--- config.mk ---
export PLATFORM = asap7
export DESIGN_NAME = seq_det_ctrl
export DESIGN_NICKNAME = d
export VERILOG_FILES = /design/src/rtl/seq_det_pkg.sv /design/src/rtl/seq_match_core.sv /design/src/rtl/seq_det_ctrl.sv
export SDC_FILE = /design/constraint.sdc
export NUM_CORES = 1
export LEC_CHECK = 0
export ABC_AREA = 1
export BUFFER_PORTS_ARGS = -buffer_cell BUFx4_ASAP7_75t_R
export CORE_ASPECT_RATIO = 1.25
export CORE_MARGIN = 2
export CORE_UTILIZATION = 40
export CORNER = BC
export CTS_CLUSTER_DIAMETER = 40
export DETAILED_ROUTE_END_ITERATION = 8
export SLEW_MARGIN = 10
export SYNTH_ARGS = -nofsm -noshare
export SYNTH_HDL_FRONTEND = slang
export SYNTH_HIERARCHICAL = 1
export SYNTH_MINIMUM_KEEP_SIZE = 0
export SYNTH_SLANG_ARGS = --single-unit
--- constraint.sdc ---
# times in ps, capacitances in fF
create_clock -name clk -period 765 [get_ports clk]
set_input_delay 114.75 -clock clk [delete_from_list [all_inputs] [get_ports clk]]
set_output_delay 114.75 -clock clk [all_outputs]
set_load 1 [all_outputs]
--- src/rtl/seq_det_pkg.sv ---
// seq_det_pkg: state and status encodings shared by seq_det_ctrl and its testbench
package seq_det_pkg;
  typedef enum logic [1:0] {IDLE, ARM, RUN, DONE} state_t;
  localparam logic [1:0] ST_NONE   = 2'b00;
  localparam logic [1:0] ST_TARGET = 2'b01;
  localparam logic [1:0] ST_FRAME  = 2'b10;
  localparam logic [1:0] ST_CFGERR = 2'b11;
endpackage

--- src/rtl/seq_match_core.sv ---
// seq_match_core: bit history, fill count and masked pattern compare; hit reflects the post-shift history (SEQ_DET_CTRL_OVERLAP_EN keeps fill after a match); ports clk, rst, clear, shift, b, len, pattern -> hit
module seq_match_core #(
  parameter int PAT_W = 8,
  parameter int LEN_W = $clog2(PAT_W + 1)
) (
  input  logic             clk,
  input  logic             rst,
  input  logic             clear,
  input  logic             shift,
  input  logic             b,
  input  logic [LEN_W-1:0] len,
  input  logic [PAT_W-1:0] pattern,
  output logic             hit
);
  logic [PAT_W-1:0] hist, hist_n, mask;
  logic [LEN_W-1:0] fill, fill_n;
  always_comb begin
    hist_n = {hist[PAT_W-2:0], b};
    fill_n = fill >= len ? len : fill + LEN_W'(1);
    mask   = ~({PAT_W{1'b1}} << len);
    hit    = shift && fill_n >= len && ((hist_n ^ pattern) & mask) == '0;
  end
  always_ff @(posedge clk or posedge rst)
    if (rst) begin
      hist <= '0;
      fill <= '0;
    end else if (clear) begin
      hist <= '0;
      fill <= '0;
    end else if (shift) begin
      hist <= hist_n;
`ifdef SEQ_DET_CTRL_OVERLAP_EN
      fill <= fill_n;
`else
      fill <= hit ? '0 : fill_n;
`endif
    end
endmodule

--- src/rtl/seq_det_ctrl.sv ---
// seq_det_ctrl: configurable serial sequence detector with run control (macro SEQ_DET_CTRL_OVERLAP_EN selects overlapping detection); ports cfg_pattern/cfg_len/cfg_target/cfg_frame, start, x_valid/x/x_ready stream, busy, match, match_cnt, done, status
import seq_det_pkg::*;
module seq_det_ctrl #(
  parameter int PAT_W   = 8,
  parameter int CNT_W   = 8,
  parameter int FRAME_W = 16
) (
  input  logic                         clk,
  input  logic                         rst,
  input  logic [PAT_W-1:0]             cfg_pattern,
  input  logic [$clog2(PAT_W+1)-1:0]   cfg_len,
  input  logic [CNT_W-1:0]             cfg_target,
  input  logic [FRAME_W-1:0]           cfg_frame,
  input  logic                         start,
  input  logic                         x_valid,
  input  logic                         x,
  output logic                         x_ready,
  output logic                         busy,
  output logic                         match,
  output logic [CNT_W-1:0]             match_cnt,
  output logic                         done,
  output logic [1:0]                   status
);
  localparam int LEN_W = $clog2(PAT_W + 1);
  state_t state, state_n;
  logic [PAT_W-1:0] pat_r;
  logic [LEN_W-1:0] len_r;
  logic [CNT_W-1:0] tgt_r, cnt_n;
  logic [FRAME_W-1:0] frm_r, bit_cnt;
  logic hit, acc, cfg_bad, tgt_end, frm_end;
  assign x_ready = state == RUN;
  assign busy    = state != IDLE;
  assign done    = state == DONE;
  always_comb begin
    cfg_bad = cfg_len == '0 || cfg_len > LEN_W'(PAT_W) || cfg_target == '0;
    acc     = state == RUN && x_valid;
    cnt_n   = match_cnt + CNT_W'(acc && hit && match_cnt != '1);
    tgt_end = acc && hit && cnt_n == tgt_r;
    frm_end = acc && frm_r != '0 && bit_cnt + FRAME_W'(1) == frm_r;
    state_n = state == IDLE ? (start ? (cfg_bad ? DONE : ARM) : IDLE) :
              state == ARM  ? RUN :
              state == RUN  ? (tgt_end || frm_end ? DONE : RUN) : IDLE;
  end
  always_ff @(posedge clk or posedge rst)
    if (rst) begin
      state     <= IDLE;
      pat_r     <= '0;
      len_r     <= '0;
      tgt_r     <= '0;
      frm_r     <= '0;
      bit_cnt   <= '0;
      match     <= 1'b0;
      match_cnt <= '0;
      status    <= ST_NONE;
    end else begin
      state <= state_n;
      match <= acc && hit;
      if (state == IDLE && start) begin
        pat_r     <= cfg_pattern;
        len_r     <= cfg_len;
        tgt_r     <= cfg_target;
        frm_r     <= cfg_frame;
        match_cnt <= '0;
        status    <= cfg_bad ? ST_CFGERR : ST_NONE;
      end
      if (state == ARM) bit_cnt <= '0;
      if (acc) begin
        bit_cnt   <= bit_cnt + FRAME_W'(1);
        match_cnt <= cnt_n;
        status    <= tgt_end ? ST_TARGET : frm_end ? ST_FRAME : status;
      end
    end
  seq_match_core #(.PAT_W(PAT_W), .LEN_W(LEN_W)) u_core (
    .clk(clk), .rst(rst), .clear(state == ARM), .shift(acc), .b(x),
    .len(len_r), .pattern(pat_r), .hit(hit)
  );
endmodule

### After elaboration in Yosys (flattened, before gate mapping)

Cells that the tools add are included.
W data, S select, Z words.

* shift-type cells: 1
* $add $sub $neg: 3
* reductions and logical operators: 21
* magnitude comparators: 3
* equality and inequality tests: 7
* multiplexer cells: 21
* bitwise gates (word level): 3

Operator list (count)
* $mux W16: 2
* $mux W2: 10
* $add A16 B1 Y16 const B: 1
* $eq A16 B16 Y1: 1
* $logic_not A8 Y1: 2
* $mux W4: 4
* $mux W8: 2
* $reduce_bool A16 Y1: 1
* $mux W7: 2
* $logic_and A1 B1 Y1: 9
* $add A8 B1 Y8: 1
* $and A8 B8 Y8: 1
* $eq A8 B8 Y1: 1
* $ge A4 B4 Y1: 2
* $ne A8 B8 Y1 const B: 1
* $not A8 Y8: 1
* $shl A8 B4 Y8 const A: 1
* $xor A8 B8 Y8: 1
* $reduce_bool A2 Y1: 3
* $add A4 B1 Y4 const B: 1
* $eq A2 B2 Y1 const B: 2
* $gt A4 B4 Y1 const B: 1
* $logic_not A4 Y1: 1
* $logic_or A1 B1 Y1: 3
* 5 further kinds: 5

* logic and storage cells: 70
* output and inout port bits: 14
* bits of input ports: 41
* flip-flop bits (word level): 76

### Logic depth before layout (Yosys ltp)

Gate-level depths: netlist (run 1).

* depth after elaboration: 15
* gate-level depth with buffers: 22
* mapped depth without buffers: 21

### Hierarchy

Netlist (run 1), hierarchy kept.

By module, submodules not included
* seq_det_ctrl: area an instance 60.230 um2, cells each 430, sequential area each 24.640 um2, times used 1
* seq_match_core: area an instance 15.557 um2, cells each 119, sequential area each 4.170 um2, times used 1

### Worst setup path before layout (run 1)

Ideal clock, no wire load.

* path type: input port to flip-flop
* start point: in x_valid
* end point: reg status[0]
* buffers on the path: 3
* path slack: 320.5 ps
* data arrival time: 429.5 ps
* stages: 21
* setup time: 15.0 ps
* cell sequence: BUFx4f -> AND3x1 -> BUFx2 -> BUFx2 -> NAND3x1 -> NOR2x1 -> NAND2x2 -> NOR2x1 -> NAND3x2 -> NOR2x2 -> NAND2x2 -> NOR2x2 -> INVx1 -> AOI21x1 -> INVx2 -> NAND2x1 -> NOR2x1 -> AOI21x1 -> NAND2x2 -> NAND2x1 -> NAND2x1

* longest elaborated chain between the ends: 10
* elaborated cells between the ends (all ways): 15
* those cells by class: add/sub (1); eq/ne (2); mux (2); reduce/logical (10)

Ends and longest elaborated chain
* from (decl): RTL line seq_det_ctrl.sv:15 `input logic x_valid,`
* $logic_and A1 B1 Y1 (*): RTL line seq_det_ctrl.sv:36 `acc = state == RUN && x_valid;`
* named net acc: RTL line seq_det_ctrl.sv:30 `logic hit, acc, cfg_bad, tgt_end, frm_end;`
* $logic_and A1 B1 Y1 (*) (2 in a row): RTL line seq_match_core.sv:21 `hit = shift && fill_n >= len && ((hist_n ^ pattern) & mask) == '0;`
* named net hit: RTL line seq_det_ctrl.sv:30
* $logic_and A1 B1 Y1 (*): RTL line seq_det_ctrl.sv:37, seq_det_ctrl.sv:38
* $logic_and A1 B1 Y1: RTL line seq_det_ctrl.sv:37 `cnt_n = match_cnt + CNT_W'(acc && hit && match_cnt != '1);`
* $add A8 B1 Y8: RTL line seq_det_ctrl.sv:37
* $eq A8 B8 Y1: RTL line seq_det_ctrl.sv:38 `tgt_end = acc && hit && cnt_n == tgt_r;`
* $logic_and A1 B1 Y1 (*): RTL line seq_det_ctrl.sv:38
* $ne A3 B1 Y1 (no source line) or $mux W2 (tied branches)
* $reduce_and A2 Y1 (no source line) or $mux W2 (tied branches)
* to (signal assigned): RTL line seq_det_ctrl.sv:64 `status <= cfg_bad ? ST_CFGERR : ST_NONE;`
* to (signal assigned): RTL line seq_det_ctrl.sv:70 `status <= tgt_end ? ST_TARGET : frm_end ? ST_FRAME : status;`
* to (decl): RTL line seq_det_ctrl.sv:22 `output logic [1:0] status`

The timed path passes the listed nets; every way through them passes the cells marked *.
A chain may end at the register's enable or synchronous reset.

### Worst setup path after layout (run 1)

* start point: in x_valid
* end point: reg status[0]

* longest elaborated chain between the ends: 10
* elaborated cells between the ends (all ways): 15
* those cells by class: add/sub (1); eq/ne (2); mux (2); reduce/logical (10)

Ends and longest elaborated chain (RTL line)
* $logic_and A1 B1 Y1 (*): seq_det_ctrl.sv:36
* $logic_and A1 B1 Y1 (*) (2 in a row): seq_match_core.sv:21
* named net hit: seq_det_ctrl.sv:30
* $logic_and A1 B1 Y1 (*): seq_det_ctrl.sv:37, seq_det_ctrl.sv:38
* $logic_and A1 B1 Y1: seq_det_ctrl.sv:37
* $add A8 B1 Y8: seq_det_ctrl.sv:37
* $eq A8 B8 Y1: seq_det_ctrl.sv:38
* $logic_and A1 B1 Y1 (*): seq_det_ctrl.sv:38
* $ne A3 B1 Y1 (no source line) or $mux W2 (tied branches)
* $reduce_and A2 Y1 (no source line) or $mux W2 (tied branches)

Marked as above.

==> results of run 1 <==
[power groups by stage]
stage                     logic (mW)  clock network [mW]  registers (mW)
final                          0.119               0.122           0.147
after detailed placement       0.119                   0           0.150
after global routing           0.124               0.129           0.148
after floorplan                0.104                   0           0.149
after CTS                      0.119               0.124           0.147
after global placement         0.118                   0           0.150
[worst paths after layout]
path                       slack, ps  depth (start not counted)              to  startpoint
max reg2reg                      326                         21       status[0]    len_r[3]
min reg2reg                       43                          1      bit_cnt[4]  bit_cnt[4]
min                               43                          1      bit_cnt[4]  bit_cnt[4]
max in group asynchronous        595                          2        len_r[2]         rst
min in group asynchronous         88                          2  u_core/fill[2]         rst
max                              315                         19       status[0]     x_valid
[cells in the final DEF (no fill, tap or decap), types with 3 or more instances in the layout]
cell type and count:
INVx1 83, NOR2x1 81, DFFASRHQNx1 76, TIEHIx1 76, BUFx4 63, AO21x1 44
NAND2x1 43, XOR2x2 32, OAI21x1 26, AOI21x1 23, AO32x1 17, NAND3x1 17
NOR3x1 13, AND2x2 10, XNOR2x2 8, NOR2x2 8, NAND2x2 8, AND3x1 7
OAI22x1 7, AND4x1 5, AO22x1 5, INVx2 3, OA21x2 3, BUFx12 3
[cell type report]
class	count	area [um^2]	area share, %
multi-input combinational	366	41.5	46.8
sequential	76	28.8	32.5
timing repair buffer	55	5.60	6.32
inverter	88	3.95	4.46
tie	76	3.32	3.75
tap	112	3.27	3.69
clock buffer	15	2.04	2.30
clock inverter	1	0.102	0.115
[flip-flops by register name (all words and copies together) (netlist names)]
signal	count
status	2
u_core/hist	7
bit_cnt	16
match	1
u_core/fill	4
state	2
pat_r	8
len_r	4
match_cnt	8
tgt_r	8
frm_r	16
[cell usage after synthesis (3+ instances only)]
cell          n
INVx1        84
NOR2x1       81
DFFASRHQNx1  76
AO21x1       44
NAND2x1      43
XOR2x2       32
OAI21x1      26
AOI21x1      23
AO32x1       17
NAND3x1      17
BUFx2        13
NOR3x1       13
AND2x2       10
AND3x1        8
NAND2x2       8
NOR2x2        8
XNOR2x2       8
OAI22x1       7
AND4x1        5
AO22x1        5
OA21x2        3
[metal layers]
metal,routed length [um],global-route usage [%]
M7,0,0
M6,0,0
M2,569,12.1
M3,784,12.4
M5,59,2.33
M4,78,1.53
[worst max-delay path, delay by kind of cell]
kind	cells	cell delay, ps
simple gates	14	283
buf+inv	3	42
compound gates	2	33
[cell families (layout without fill, tap and decap cells)]
kind of cell,Yosys count,in the layout,share of synthesized area (%)
simple gates,197,197,27.5
flops,76,76,38.0
other cells,2,76,0.115
buf+inv,105,159,7.14
xor+xnor,42,42,8.93
compound gates,127,127,18.3
==> impl_metrics.py, run 1 <==
metrics = {
    "place": {
        "preCtsSetupSlack_ps": 271,
        "dp_hpwl_um": 1160,
        "port_buffers": 54,
        "dp.cells": 773,
        "place_area_um2": 86.4,
        "gp_congestion": 0.556,
    },
    "sta": {
        "min_period_ps": 450,
        "hold_violations": 0,
        "whs_ps": 43.4,
        "finalCritPeriodShare_pct": 58.8,
        "setup_slack_ps": 315,
        "tightest_slew_ps": 245,
        "clock_skew_ps": 3.56,
        "maxSlewHeadroom_pct": 23.3,
        "finalSetupViolations": 0,
        "tns_ps": 0,
        "fmax_mhz": 2220,
        "drv_slew": 0,
        "rsz0062_at_grt": "no",
    },
    "detailed_routing": {
        "via_per_inst": 6.18,
        "vias": 4874,
        "wl_per_cell_um": 1.89,
        "drc": 0,
        "finalWirelength_um": 1490,
        "drt_pre_antenna_iters": 3,
        "ant_nets": 0,
        "drtIter0Drc": 96,
    },
    "logic_synthesis": {
        "yosysTopAreaCell": "DFFASRHQNx1",
        "ys_top_cells_by_area": "DFFASRHQNx1, NOR2x1, XOR2x2",
        "ys.warnings.count": 33,
        "synth.distinct_cells": 32,
        "seq_area_frac_synth_pct": 38.0,
        "synthDominantCellAreaShare_pct": 38.0,
        "synth-main-ff-cell": "DFFASRHQNx1",
        "synth_seq_cells": 76,
        "syn_avg_cell_area_um2": 0.138,
        "async_reset_ff_share_pct": 100,
        "synthesis.area_um2": 75.8,
        "syn_inst": 549,
    },
    "critical_path": {
        "cp-start-kind": "input pin",
        "critPathArrivalTime_ps": 483,
        "cp.required_ps": 799,
        "critPathSlowestCell": "AND3x1",
        "endpoint_kind": "register",
        "worstPathCellList": "BUFx4, AND3x1, NAND3x1, NOR2x1, NAND2x2, NOR2x1, NAND3x2, NOR2x2, NAND2x2, NOR2x2, INVx1, AOI21x1, INVx2, NAND2x1, NOR2x1, AOI21x1, NAND2x2, NAND2x1, NAND2x1",
        "worst-path-max-fanout": 21,
        "slowest_delay_ps": 60,
        "critPathKind": "in2reg",
    },
    "power": {
        "leakagePower_nw": 47.4,
        "swShare_pct": 33.0,
        "intPower_uw": 260,
        "ir_worst_vdd_mv": 1.35,
        "power_density_nw_per_um2": 4380,
        "power_uw": 388,
        "power_frac_seq_pct": 37.9,
        "clkPwrFrac_pct": 31.5,
        "p_switching_uw": 128,
        "p_comb_share_pct": 30.6,
    },
    "cells_and_area": {
        "drive_above_1_share_pct": 22.0,
        "fin_area_um2": 88.6,
        "antenna_cells": 0,
        "fin_cells": 789,
        "nNetsFinal": 713,
        "fillers": 980,
        "synthToLayoutAreaGrowth_pct": 16.9,
        "final_core_util_pct": 47.8,
    },
    "cts": {
        "root_buffer": "BUFx4",
        "cts-resized-gates": 0,
        "clock_latency_ps": 49,
        "clk_pin_slew_ps": 17,
        "cts_buffers": 9,
        "numClockSinks": 76,
        "hold_buffers": 0,
        "cts_setup_buffers": 0,
        "cts_htree_levels": 3,
        "cts_tree": "built",
        "cts.path.max_buffers": 2,
    },
    "flow_run": {
        "cap_violations": 0,
    },
    "floorplanning": {
        "io_pins": 55,
        "core_um2": 185,
        "rows": 56,
        "dieArea_um2": 316,
        "start_util_pct": 40.9,
        "die_x_um": 16.3,
        "die_y_um": 19.4,
    },
    "global_route": {
        "grt_pass1_wl_um": 2380,
        "grt_max_degree": 66,
        "first_global_vias": 4687,
        "overflow": 0,
        "track_usage_pct": 5.84,
    },
    "worst_hold_path": {
        "hold_class": "reg2reg",
    },
    "status": {
        "status": "finished, final reports clean",
    },
}
No activity file was read; power rests on OpenSTA's default activity.
==> run 2, diff against run 1 <==
==> constraint.sdc (replaced) <==
# times in ps, capacitances in fF
create_clock -name clk -period 469 [get_ports clk]
set_input_delay 70.35 -clock clk [delete_from_list [all_inputs] [get_ports clk]]
set_output_delay 70.35 -clock clk [all_outputs]
set_load 1 [all_outputs]
==> impl_metrics.py, run 2 (synthesis results as in run 1) <==
metrics = {
    "place": {
        "dp_hpwl_um": 1150,
        "port_buffers": 54,
        "gp_congestion": 0.556,
    },
    "floorplanning": {
        "dieArea_um2": 316,
        "rows": 56,
        "die_x_um": 16.3,
        "core_um2": 185,
        "io_pins": 55,
        "die_y_um": 19.4,
        "start_util_pct": 40.9,
    },
    "sta": {
        "finalSetupViolations": 0,
        "tightest_slew_ps": 148,
        "tns_ps": 0,
        "fmax_mhz": 2330,
        "rsz0062_at_grt": "no",
        "clock_skew_ps": 3.70,
        "drv_slew": 0,
        "min_period_ps": 430,
        "finalCritPeriodShare_pct": 91.7,
        "hold_violations": 0,
        "maxSlewHeadroom_pct": 53.6,
    },
    "cts": {
        "hold_buffers": 0,
        "clk_pin_slew_ps": 20,
        "cts_buffers": 9,
        "clock_latency_ps": 49,
        "cts.path.max_buffers": 2,
        "cts_setup_buffers": 0,
        "cts-resized-gates": 0,
        "cts_htree_levels": 3,
        "cts_tree": "built",
        "numClockSinks": 76,
        "root_buffer": "BUFx4",
    },
    "worst_hold_path": {
        "hold_class": "in2async",
    },
    "global_route": {
        "first_global_vias": 4790,
        "track_usage_pct": 5.90,
        "overflow": 0,
        "grt_max_degree": 66,
        "grt_pass1_wl_um": 2410,
    },
    "cells_and_area": {
        "drive_above_1_share_pct": 22.2,
        "synthToLayoutAreaGrowth_pct": 17.3,
        "final_core_util_pct": 48.0,
        "layout_common_cells": "INVx1, NOR2x1, DFFASRHQNx1, TIEHIx1, BUFx4",
        "antenna_cells": 0,
        "layout_commonest_cell": "INVx1",
        "top_regs": "bit_cnt (16), frm_r (16)",
        "seqCellArea_um2": 28.8,
        "fillers": 976,
        "multi_input_area_um2": 41.5,
        "nNetsFinal": 716,
    },
    "detailed_routing": {
        "wl_per_cell_um": 1.90,
        "vias": 4955,
        "ant_nets": 0,
        "via_per_inst": 6.26,
        "drt_pre_antenna_iters": 3,
        "drc": 0,
        "drtIter0Drc": 101,
        "finalWirelength_um": 1500,
    },
    "power": {
        "ir_worst_vdd_mv": 1.69,
        "leakagePower_nw": 47.7,
        "power_density_nw_per_um2": 6760,
        "power_uw": 601,
    },
    "critical_path": {
        "worst-path-max-fanout": 9,
        "endpoint_kind": "register",
        "cp.required_ps": 503,
        "cpMostUsedCell": "NAND2x1",
        "critPathSlowestCell": "DFFASRHQNx1",
        "worstPathCellList": "INVx1, XOR2x1, NAND2x1, OAI21x1, AOI21x1, NOR2x1, NAND2x2, NOR2x1, NAND3x2, NOR2x2, NAND2x2, NOR2x2, INVx1, AOI21x1, INVx2, NAND2x1, NOR2x1, AOI21x1, NAND2x2, NAND2x1, NAND2x1",
        "critPathArrivalTime_ps": 464,
        "slowest_delay_ps": 46,
        "cp-start-kind": "register",
        "critPathTopFamily": "simple AND/OR/NAND/NOR gates",
        "critPathKind": "reg2reg",
        "crit_buf_inv": 3,
    },
    "status": {
        "status": "finished, final reports clean",
    },
    "flow_run": {
        "cap_violations": 0,
    },
}
==> run 2: changes by cell type in the layout (fill, tap and decap cells not counted) <==
cell,before,now
INVx3,2,3
BUFx12,3,0
BUFx16f,0,2
BUFx6f,0,1
BUFx8,2,3
INVx5,1,0
BUFx2,1,2
==> run 2: per-layer routing <==
layer / track usage (%) / routed length (um) / vias up
M7: 0 / 0 / -
M4: 1.74 / 86 / 50
M6: 0 / 0 / 0
M3: 12.5 / 795 / 183
M2: 12.5 / 564 / 2781
M5: 1.85 / 54 / 0
M1: - / - / 1941
==> run 2: final timing paths <==
kind,from,slack (ps),end,depth (start not counted)
max in group asynchronous,rst,359,pat_r[6],4
setup / recovery,len_r[3],39,status[1],21
hold / removal,rst,26,match_cnt[4],2
setup reg to reg,len_r[3],39,status[1],21
hold reg to reg,bit_cnt[4],45,bit_cnt[4],1
min in group clk,cfg_target[4],38,tgt_r[4],2
==> run 2: final cells by class <==
cell class	count	share of cell area [%]
multi-input cells	366	46.7
flip-flops and latches	76	32.4
repair buffers	58	7.18
inverters	88	4.44
tie cells	76	3.74
well taps	112	3.67
clock buffers	14	1.79
clock inverters	1	0.0820
==> run 2: report_power, final <==
group          total, mW  leakage, nW  internal [mW]  switching (mW)
clock              0.165         1.28         0.0808          0.0844
combinational      0.196         37.4         0.0992          0.0971
sequential         0.239         8.95          0.214          0.0252
total              0.601         47.7          0.394           0.207
==> run 2: through the flow <==
step	instance area, um^2	hold slack [ps]	worst slack (ps)	std cells
2_1_floorplan	79.0	41.2	68.9	623
3_3_place_gp	86.6	42.9	54.3	774
3_5_place_dp	86.6	44.1	44.2	774
4_1_cts	88.3	36.1	39.5	789
5_1_grt	88.9	24.7	18.7	791
6_report	88.9	26.3	38.9	791
